===== config.mk =====
export PLATFORM = asap7
export DESIGN_NAME = mux16_scan_ctrl
export DESIGN_NICKNAME = d
export VERILOG_FILES = /design/src/rtl/mux16_scan_ctrl.sv
export SDC_FILE = /design/constraint.sdc
export NUM_CORES = 1
export LEC_CHECK = 0
export BUFFER_PORTS_ARGS = -buffer_cell BUFx2_ASAP7_75t_R
export CORE_UTILIZATION = 50
export CORNER = WC
export CTS_CLUSTER_DIAMETER = 50
export DETAILED_ROUTE_END_ITERATION = 10
export HOLD_SLACK_MARGIN = 8.0
export PLACE_DENSITY = 0.75
export SLEW_MARGIN = 20
export SYNTH_ARGS = -nofsm -noshare
export SYNTH_HDL_FRONTEND = slang
export SYNTH_SLANG_ARGS = --single-unit

===== constraint.sdc =====
# times in ps, capacitances in fF
create_clock -name clk -period 470 [get_ports clk]
set_clock_uncertainty 20 [all_clocks]
set_input_delay 94 -clock clk [delete_from_list [all_inputs] [get_ports clk]]
set_output_delay 94 -clock clk [all_outputs]
set_load 0.5 [all_outputs]

===== src/rtl/mux16_scan_ctrl.sv =====
// mux16_scan_ctrl: serializes a 16-bit word through an external
// 16:1 bit-select mux, one framed bit per HOLD_CYC clock cycles.
module mux16_scan_ctrl #(
  parameter bit MSB_FIRST = 1'b0,
  parameter int HOLD_CYC  = 1
) (
  input  logic        clk,
  input  logic        rst_n,
  input  logic        in_valid,
  output logic        in_ready,
  input  logic [15:0] in_data,
  input  logic        abort,
  output logic [15:0] mux_in,
  output logic [3:0]  mux_sel,
  input  logic        mux_out,
  output logic        ser_valid,
  output logic        ser_bit,
  output logic        ser_last,
  output logic        busy
);

  localparam logic [0:0] IDLE = 1'b0;
  localparam logic [0:0] SCAN = 1'b1;

  localparam logic [3:0] START = MSB_FIRST ? 4'd15 : 4'd0;
  localparam logic [7:0] HOLD_LAST = 8'(HOLD_CYC - 1);

  logic [0:0] state;
  logic [7:0] hcnt;
  logic [3:0] idx;
  logic [3:0] sel_next;
  logic       accept;
  logic       sample;
  logic       final_bit;

  assign in_ready  = rst_n && (state == IDLE) && !abort;
  assign busy      = (state == SCAN);
  assign accept    = in_valid && in_ready;
  assign sample    = (hcnt == HOLD_LAST);
  assign final_bit = (idx == 4'd15);
  assign sel_next  = MSB_FIRST ? (mux_sel - 4'd1)
                               : (mux_sel + 4'd1);

  always_ff @(posedge clk or negedge rst_n) begin
    if (!rst_n) begin
      state     <= IDLE;
      mux_in    <= '0;
      mux_sel   <= START;
      hcnt      <= '0;
      idx       <= '0;
      ser_valid <= 1'b0;
      ser_bit   <= 1'b0;
      ser_last  <= 1'b0;
    end else begin
      ser_valid <= 1'b0;
      ser_last  <= 1'b0;
      unique case (1'b1)
        (state == IDLE): begin
          if (accept) begin
            mux_in  <= in_data;
            mux_sel <= START;
            hcnt    <= '0;
            idx     <= '0;
            state   <= SCAN;
          end
        end
        (state == SCAN): begin
          if (abort) begin
            state   <= IDLE;
            mux_sel <= START;
            hcnt    <= '0;
            idx     <= '0;
          end else if (sample) begin
            ser_bit   <= mux_out;
            ser_valid <= 1'b1;
            hcnt      <= '0;
            idx       <= idx + 4'd1;
            // last position returns to start instead of wrapping
            if (final_bit) begin
              ser_last <= 1'b1;
              state    <= IDLE;
              mux_sel  <= START;
            end else begin
              mux_sel <= sel_next;
            end
          end else begin
            hcnt <= hcnt + 8'd1;
          end
        end
      endcase
    end
  end

endmodule


==> implementation parameters, run 1 <==
Parameter                              Value

Die
  DIE HEIGHT    9.49 um
  Starting density of the core    51.7%
  Die X-Extent    9.49 um
  Num ports    46
  FP Rows    27
  Die Area    90.1 sq um
  Total core area    54.3 sq um

Clock tree
  Number of post-CTS setup repair buffers    0
  CTS tree    built
  H-Tree Depth    2
  Clock latency on the worst-skew pair    77 ps
  Number of gates given a new drive strength after cts    0
  Clock buffers created by TritonCTS    5
  Clock root buffer    BUFx2
  Clock-pin transition on the worst setup and hold timing paths    55 ps
  Maximum number of buffers from clock root to sink    2
  Clock sinks    36

Logic synthesis
  Sequential element share of the synthesized area    48.6%
  Number of different library cells in the post-synthesis netlist    32
  Synthesized area per cell    0.147 sq um
  Netlist area before placement    28.1 sq um
  Post-synthesis cell count    191
  Yosys warns    1
  Flip-flop and latch count after synthesis    36

Route
  Routed M4 length    43 um
  DRT iter0 DRCs    30
  Detailed-routing wirelength on M2    166 um
  Number of nets with antenna violations after detailed routing    0
  Count of TritonRoute iterations in the first routing pass    2
  WL M3    248 um
  Final routed wire length divided by cell count    1.51 um
  Vias/cell    5.85
  DRC violation count after routing    0
  Total length of routed wires    496 um
  Routed vias    1924

Timing
  Share of the clock period used by the worst path    89.6%
  Transition time of the tightest slew-check pin    146 ps
  Max-Slew Margin vs Limit    54.4%
  Number of setup violations in the final report    0
  Final Hold Vio Count    0
  Fmax    2.38 GHz
  RSZ-0062 raised after global routing    false
  Post-route minimum period    421 ps
  Worst hold slack    14.7 ps
  Final max-slew violation count    0
  Total Negative Setup Slacks    0 ps

Worst setup path
  Crit path arrival time    451 ps
  Type of the worst setup path    register to register
  Worst Setup Start Kind    register
  Largest delay contributor family on the critical path    simple AND/OR/NAND/NOR gates
  CP max-delay cell    DFFASRHQNx1
  Largest fanout of any net on the critical path    7
  WP data required    500 ps
  Slowest stage delay, CP    113 ps
  Combined buffer and inverter count along the critical path    0
  Series of cell instances along the critical path    AND4x1, AO21x1, AND4x1, OA21x2
  CP most frequent cell    AND4x1
  Endpoint type of the worst setup path    register

Final layout
  Area overhead of the layout relative to synthesis    21.3%
  Commonest cells after routing, fill and taps aside    61 x BUFx2, 36 x DFFASRHQNx1, 36 x TIEHIx1, 33 x INVx1, 23 x AO21x1
  Multi-input logic area    10.9 sq um
  Ratio of cells with drive above 1 in the final layout    33.8%
  Count of fill cells added during filler insertion    306
  FF+latch area    13.6 sq um
  Finished Layout Cells    329
  Most common cell after layout, fill and taps aside    BUFx2
  Total inserted antenna cells    0
  Final Cell Area    34.1 sq um
  Net count reported at finish    295

GRT
  Vias in the first global route    1818
  Global-route congestion overflow total    0
  Combined global-route utilization of all metal layers    7.13%
  Pin count of the biggest net entering global routing    23
  Global-route wire length before repair    816 um

Placement
  HPWL after detailed placement    389 um
  Post-Place Cell Area    33.1 sq um
  Cell count after placement    317
  Port buffer count    45
  RePlAce Congestion    0.513

Power
  Maximum VDD drop    0.00125 V
  Leakage power of the design    317 nW
  Power per standard cell area    5590 mW/mm^2

Run status
  Outcome    finished clean

Flow run
  Max-capacitance violation count    0

Hold path
  Type of the worst min-delay path    input pin to register
==> path summary, 6_finish.rpt <==
check | to | slack [ps] | from | cells after the start
min in group asynchronous | busy$_DFF_PN0_ | 35 | rst_n | 2
max reg2reg | idx[3]$_DFFE_PN0P_ | 49 | hcnt[5]$_DFFE_PN0P_ | 4
min | mux_in[11]$_DFFE_PN0P_ | 15 | in_data[11] | 2
max | idx[3]$_DFFE_PN0P_ | 49 | hcnt[5]$_DFFE_PN0P_ | 4
max in group asynchronous | mux_sel[2]$_DFFE_PN0P_ | 335 | rst_n | 2
min reg2reg | ser_last$_DFF_PN0_ | 77 | idx[3]$_DFFE_PN0P_ | 2
==> per-stage QoR <==
| step | setup slack [ps] | power [W] | utilization [%] |
|---|---|---|---|
| detailed placement | 57.3 | 0.000151 | 60.8 |
| global placement | 63.1 | 0.000150 | 60.8 |
| finish | 49.0 | 0.000190 | 62.7 |
| floorplan | 76.2 | 0.000135 | - |
| CTS | 49.2 | 0.000191 | 62.2 |
| global route | 38.8 | 0.000198 | 62.7 |
==> layer usage <==
layer / vias up / part of all wire [%] / GRT usage [%]
M1: 750 / - / -
M2: 1016 / 33 / 14.2
M3: 113 / 50 / 14.5
M4: 45 / 8.7 / 2.66
M5: 0 / 7.5 / 3.55
M6: 0 / 0 / 0
M7: - / 0 / 0
==> registers in the layout, indices dropped and copies added, names as in the netlist <==
signal,cells
mux_in,16
hcnt,8
mux_sel,4
ser_last,1
ser_valid,1
ser_bit,1
idx,4
busy,1
==> final cells by class <==
type / count / area share [%]
Sequential cell: 36 / 40.1
Clock buffer: 7 / 1.88
Tie cell: 36 / 4.62
Multi-Input combinational cell: 105 / 32.1
Clock inverter: 1 / 0.214
Inverter: 34 / 4.41
Tap cell: 54 / 4.62
Timing Repair Buffer: 56 / 12.0
==> cell usage after synthesis <==
cell type | n | area (sq um)
TIEHIx1 | 1 | 0.0437
NOR2x1 | 22 | 1.92
AND5x1 | 1 | 0.117
OA21x2 | 4 | 0.408
OR2x2 | 4 | 0.350
INVx2 | 1 | 0.0583
NAND2x1 | 4 | 0.350
AND3x1 | 4 | 0.350
BUFx3 | 1 | 0.0875
OA31x2 | 1 | 0.219
NAND3x1 | 1 | 0.160
AO21x1 | 23 | 2.01
BUFx4f | 1 | 0.117
AND2x2 | 1 | 0.0875
OA211x2 | 6 | 0.700
AO31x2 | 5 | 1.17
AND3x2 | 2 | 0.204
OR2x4 | 2 | 0.233
AND4x2 | 1 | 0.117
AND4x1 | 5 | 0.510
OR4x1 | 4 | 0.408
BUFx12f | 1 | 0.262
OR4x2 | 1 | 0.117
INVx1 | 33 | 1.44
AOI21x1 | 2 | 0.233
BUFx6f | 8 | 1.17
OR3x1 | 5 | 0.437
OAI21x1 | 5 | 0.583
NAND2x2 | 1 | 0.146
OR5x1 | 1 | 0.117
BUFx2 | 4 | 0.292
DFFASRHQNx1 | 36 | 13.6
==> cells by family (layout without fill, tap and decap cells) <==
kind of cell           Yosys count  after routing  share of synthesized area, %
AND/OR/NAND/NOR                 59             59                          20.1
buffers and inverters           49             98                          12.2
AO/OA/AOI/OAI                   46             46                          19.0
flip-flops                      36             36                          48.6
other                            1             36                         0.156
==> power by group <==
part           total (W)  switching, W  internal (W)
Combinational  0.0000648     0.0000306     0.0000339
Clock          0.0000408     0.0000230     0.0000178
Sequential     0.0000847     0.0000121     0.0000725
Total           0.000190     0.0000658      0.000124
==> timing repair <==
item,CTS,global route
endpoints found under the hold margin,0,4
hold buffers,0,4
endpoints found under the setup margin,0,0
(Power assumes the default switching activity.)
==> inputs of run 2 (changes only) <==
Settings changed: CORE_UTILIZATION 50 to 55, PLACE_DENSITY 0.75 to 0.81.
==> implementation parameters, run 2 (synthesis results as in run 1) <==
Parameter                              Value

Final layout
  Biggest regs    mux_in: 16 flops, hcnt: 8 flops
  Net count reported at finish    292
  Count of fill cells added during filler insertion    260
  FF+latch area    13.6 sq um
  Most common cell after layout, fill and taps aside    BUFx2
  Finished Core Util    68.1%
  Multi-input logic area    10.9 sq um
  Register containing the most flip-flops in the final layout    mux_in
  Commonest cells after routing, fill and taps aside    57 x BUFx2, 36 x DFFASRHQNx1, 36 x TIEHIx1, 33 x INVx1, 23 x AO21x1
  Ratio of cells with drive above 1 in the final layout    33.1%
  Max FFs per register    16
  Total inserted antenna cells    0
  Area overhead of the layout relative to synthesis    20.4%

Hold path
  Type of the worst min-delay path    input pin to register
  Hold Path Depth    2

Timing
  RSZ-0062 raised after global routing    false
  Number of setup violations in the final report    0
  Final Hold Vio Count    0
  Total Negative Setup Slacks    0 ps
  Final max-slew violation count    0
  Post-route minimum period    427 ps
  Max-Slew Margin vs Limit    44.0%
  Fmax    2.34 GHz
  Transition time of the tightest slew-check pin    179 ps
  Share of the clock period used by the worst path    90.9%

GRT
  Vias in the first global route    1765
  Global-route congestion overflow total    0
  Pin count of the biggest net entering global routing    28
  GR Layer Usage M2    15.9%
  Combined global-route utilization of all metal layers    7.01%
  Global-route wire length before repair    764 um
  M3 demand-to-capacity share in global routing    12.5%
  GR peak layer    M2
  GRT M4 Usage    2.30%

Worst setup path
  Endpoint type of the worst setup path    register
  Largest fanout of any net on the critical path    7
  R2R cell count    4
  Combined buffer and inverter count along the critical path    0
  Slowest stage delay, CP    115 ps
  Crit. path cell count    4
  CP max-delay cell    DFFASRHQNx1
  Type of the worst setup path    register to register
  Crit path arrival time    478 ps
  Largest delay contributor family on the critical path    compound AO/OA/AOI/OAI gates
  Worst Setup Start Kind    register
  WP data required    521 ps
  Series of cell instances along the critical path    AND4x1, AO21x1, NAND2x2, OA211x2

Route
  Number of nets with antenna violations after detailed routing    0
  Vias/cell    5.94
  Total length of routed wires    474 um
  DRC violation count after routing    0
  DRT iter0 DRCs    55
  Routed vias    1925
  Count of TritonRoute iterations in the first routing pass    3
  Final routed wire length divided by cell count    1.46 um

Placement
  Port buffer count    45
  RePlAce Congestion    0.528
  HPWL after detailed placement    365 um

Power
  Maximum VDD drop    0.00141 V
  Leakage power of the design    315 nW
  Power per standard cell area    5630 mW/mm^2

Clock tree
  Clock buffers created by TritonCTS    5
  Clock latency on the worst-skew pair    78 ps
  Clock-pin transition on the worst setup and hold timing paths    55 ps
  Clock sinks    36
  CTS tree    built
  Number of post-CTS setup repair buffers    0
  Clock root buffer    BUFx2
  Number of gates given a new drive strength after cts    0
  Maximum number of buffers from clock root to sink    2
  H-Tree Depth    2

Die
  Die X-Extent    9.14 um
  Total core area    49.7 sq um
  Die Area    83.6 sq um
  Starting density of the core    56.5%
  FP Rows    26
  DIE HEIGHT    9.14 um
  Num ports    46

Run status
  Outcome    finished clean

Flow run
  Max-capacitance violation count    0
==> run 2: area by class of cell <==
| type | count | area share [%] |
|---|---|---|
| multi-input cells | 105 | 32.4 |
| clock inverters | 2 | 0.475 |
| clock buffers | 6 | 1.68 |
| repair buffers | 53 | 11.5 |
| well taps | 52 | 4.49 |
| tie cells | 36 | 4.66 |
| flip-flops and latches | 36 | 40.4 |
| inverters | 34 | 4.44 |
==> run 2: metrics by stage <==
stage                     hold slack (ps)  area, sq um  power [W]  cells  setup slack, ps
after floorplan                      45.8         29.6   0.000135    226             76.2
after global placement               77.5         33.0   0.000150    315             60.7
after detailed placement             76.4         33.0   0.000151    315             53.6
after CTS                            13.9         33.8   0.000191    324             46.3
after global routing                 8.20         33.8   0.000197    324             32.6
final                                15.0         33.8   0.000190    324             42.9
==> run 2: routing by layer <==
metal	vias up	part of all wire [%]	wire length [um]
M4	39	8.4	40
M7	-	0	0
M6	0	0	0
M3	117	46	218
M1	744	-	-
M2	1025	38	181
M5	0	7.2	34
==> run 2: worst register-to-register path, stage delays in order, from the launching register on <==
cell         delay [ps]
DFFASRHQNx1         115
AND4x1               90
AO21x1               85
NAND2x2              42
OA211x2              68
==> run 2: timing repair <==
item	CTS	global route
endpoints found under the hold margin	9	0
hold buffers	1	0
setup endpoints to repair	0	0
==> run 2: worst paths after layout <==
check	from	endpoint	slack, ps
setup / recovery	hcnt[5]$_DFFE_PN0P_	hcnt[7]$_DFFE_PN0P_	43
hold / removal	in_data[8]	mux_in[8]$_DFFE_PN0P_	15
setup reg to reg	hcnt[5]$_DFFE_PN0P_	hcnt[7]$_DFFE_PN0P_	43
hold reg to reg	mux_sel[1]$_DFFE_PN0P_	mux_sel[1]$_DFFE_PN0P_	76
max in group asynchronous	rst_n	mux_in[11]$_DFFE_PN0P_	258
min in group asynchronous	rst_n	mux_sel[1]$_DFFE_PN0P_	15
==> run 2: report_power, final <==
group | switching (W) | total (W) | internal [W]
logic | 0.0000306 | 0.0000645 | 0.0000337
registers | 0.0000121 | 0.0000846 | 0.0000725
clock network | 0.0000241 | 0.0000412 | 0.0000171
total | 0.0000667 | 0.000190 | 0.000123
==> inputs of run 3 (changes only) <==
Settings changed: ABC_AREA set to 1.
==> implementation parameters, run 3 <==
Parameter                              Value

Run status
  Outcome    finished clean

Final layout
  FF+latch area    13.6 sq um
  Ratio of cells with drive above 1 in the final layout    29.9%
  Multi-input logic area    12.0 sq um
  Biggest regs    mux_in: 16 flops, hcnt: 8 flops
  Final Cell Area    35.3 sq um
  Register containing the most flip-flops in the final layout    mux_in
  Net count reported at finish    304
  Max FFs per register    16
  Total inserted antenna cells    0
  Finished Layout Cells    336
  Most common cell after layout, fill and taps aside    BUFx2
  Commonest cells after routing, fill and taps aside    57 x BUFx2, 36 x DFFASRHQNx1, 36 x TIEHIx1, 33 x INVx1, 20 x AO21x1
  Count of fill cells added during filler insertion    290
  Area overhead of the layout relative to synthesis    24.1%

Logic synthesis
  Area contributors post-synth    DFFASRHQNx1 48%, OAI21x1 7.8%, AO21x1 6.2%
  Share of synthesized registers carrying an async set or reset    100%
  Yosys warns    1
  Number of different library cells in the post-synthesis netlist    29
  Most frequent cell after synthesis    DFFASRHQNx1
  Synthesized area per cell    0.146 sq um
  Commonest cells in the synthesized netlist    36 x DFFASRHQNx1, 33 x INVx1, 20 x AO21x1
  Flip-flop and latch count after synthesis    36
  Sequential element share of the synthesized area    48.0%
  Netlist area before placement    28.4 sq um
  Post-synthesis cell count    195
  Top flip-flop cell by instance count after synthesis    DFFASRHQNx1
  Largest area contributor in the synthesized netlist    DFFASRHQNx1
  Area share of the leading cell type in the synthesized netlist    48.0%

Timing
  Max-Slew Margin vs Limit    46.1%
  RSZ-0062 raised after global routing    false
  Worst hold slack    21.0 ps
  Number of setup violations in the final report    0
  Total Negative Setup Slacks    0 ps
  Post-route minimum period    433 ps
  Final Hold Vio Count    0
  Share of the clock period used by the worst path    92.1%
  Final max-slew violation count    0
  Fmax    2.31 GHz
  Transition time of the tightest slew-check pin    172 ps

Die
  Num ports    46
  Total core area    50.0 sq um
  FP Rows    26
  Die Area    84.5 sq um
  Starting density of the core    56.8%
  DIE HEIGHT    9.19 um
  Die X-Extent    9.19 um

Power
  Clock group share of total power    20.3%
  Design internal power    0.000129 W
  Total Power    0.000206 W
  Leakage power of the design    346 nW
  Maximum VDD drop    0.00162 V
  Net switching power of the design    0.0000759 W
  Fraction of power consumed by sequential logic    41.9%
  Switching power share of the total    36.9%
  Power share of the combinational group    37.9%
  Power per standard cell area    5830 mW/mm^2

Worst setup path
  Source of the worst register-to-register timing path    hcnt[0]$_DFFE_PN0P_
  Largest fanout of any net on the critical path    8
  Type of the worst setup path    register to output port
  Critical path endpoint    in_ready
  WP data required    356 ps
  Register-to-Register Setup Slack    69 ps
  Endpoint type of the worst setup path    output port
  CP Launch Point    busy$_DFF_PN0_
  Worst Setup Start Kind    register
  Crit path arrival time    319 ps
  End of the worst register-to-register path    hcnt[6]$_DFFE_PN0P_
  R2R cell count    6

Clock tree
  Clock buffers created by TritonCTS    5
  Clock latency on the worst-skew pair    79 ps
  Number of post-CTS setup repair buffers    0
  Clock-pin transition on the worst setup and hold timing paths    55 ps
  Number of gates given a new drive strength after cts    0
  H-Tree Depth    2
  Maximum number of buffers from clock root to sink    2
  CTS tree    built
  Clock sinks    36
  Clock root buffer    BUFx2

GRT
  Vias in the first global route    1889
  Global-route wire length before repair    821 um
  Combined global-route utilization of all metal layers    7.55%
  Pin count of the biggest net entering global routing    27
  Global-route congestion overflow total    0

Route
  Total length of routed wires    493 um
  DRT iter0 DRCs    25
  Count of TritonRoute iterations in the first routing pass    3
  Routed vias    2003
  Final routed wire length divided by cell count    1.47 um
  DRC violation count after routing    0
  Vias/cell    5.96
  Number of nets with antenna violations after detailed routing    0

Placement
  RePlAce Congestion    0.546
  Post-Place Cell Area    34.5 sq um
  Cell count after placement    327
  HPWL after detailed placement    383 um
  Port buffer count    45

Hold path
  Type of the worst min-delay path    input pin to asynchronous set/reset pin

Flow run
  Max-capacitance violation count    0
==> run 3: cell count changes after synthesis, moves of 5 or more <==
| cell | previous run | this run |
|---|---|---|
| AND3x1 | 4 | 19 |
| AND4x1 | 5 | 0 |
| NAND2x1 | 4 | 13 |
| NOR2x1 | 22 | 12 |
| OA211x2 | 6 | 0 |
| OAI21x1 | 5 | 19 |
| XOR2x2 | 0 | 5 |
==> run 3: final cells by class <==
cell class / count / area share (%)
inverter: 37 / 5.00
timing repair buffer: 54 / 11.4
clock inverter: 2 / 0.454
multi-input combinational: 113 / 34.1
clock buffer: 6 / 1.61
tap: 52 / 4.30
tie: 36 / 4.46
sequential: 36 / 38.7
==> run 3: cells by family (layout without fill, tap and decap cells) <==
logic type,Yosys count,after routing,synth area share (%)
and+or+nand+nor,57,57,19.8
xor gates and xnor gates,6,6,3.38
buffers and inverters,45,99,9.53
DFF,36,36,48.0
other,1,36,0.154
AOI/OAI and AO/OA,50,50,19.2
==> run 3: repair_timing <==
action	CTS	global route
setup endpoints to repair	0	0
hold buffers	0	1
endpoints found under the hold margin	0	1
==> run 3: metal layers <==
metal	wire length, um	vias up	track usage [%]
M4	31	38	2.44
M3	249	105	15.0
M7	0	-	0
M5	33	0	3.60
M1	-	757	-
M2	179	1103	16.0
M6	0	0	0
==> run 3: worst min-delay path by stage <==
stage                     slack, ps                    end
after floorplan                  46         busy$_DFF_PN0_
after global placement           82  mux_in[5]$_DFFE_PN0P_
final                            21    hcnt[7]$_DFFE_PN0P_
after detailed placement         83  mux_in[7]$_DFFE_PN0P_
after global routing             18    hcnt[7]$_DFFE_PN0P_
after CTS                        15    ser_bit$_DFFE_PN0P_
==> run 3: power by group through the flow <==
stage | registers (W) | logic (W) | clock network [W]
floorplan | 0.0000870 | 0.0000553 | 0
global placement | 0.0000877 | 0.0000772 | 0
detailed placement | 0.0000880 | 0.0000779 | 0
CTS | 0.0000862 | 0.0000784 | 0.0000424
global route | 0.0000871 | 0.0000825 | 0.0000444
finish | 0.0000861 | 0.0000778 | 0.0000417
==> run 3: worst max-delay path, stage by stage (launching register included) <==
cell         delay, ps
DFFASRHQNx1        112
AND3x1              81
BUFx2               47
==> run 3: stage by stage <==
step / utilization, % / setup slack (ps)
2_1_floorplan: - / 85.9
3_3_place_gp: 68.9 / 77.2
3_5_place_dp: 68.9 / 75.0
4_1_cts: 70.4 / 34.1
5_1_grt: 70.5 / 21.3
6_report: 70.5 / 37.3
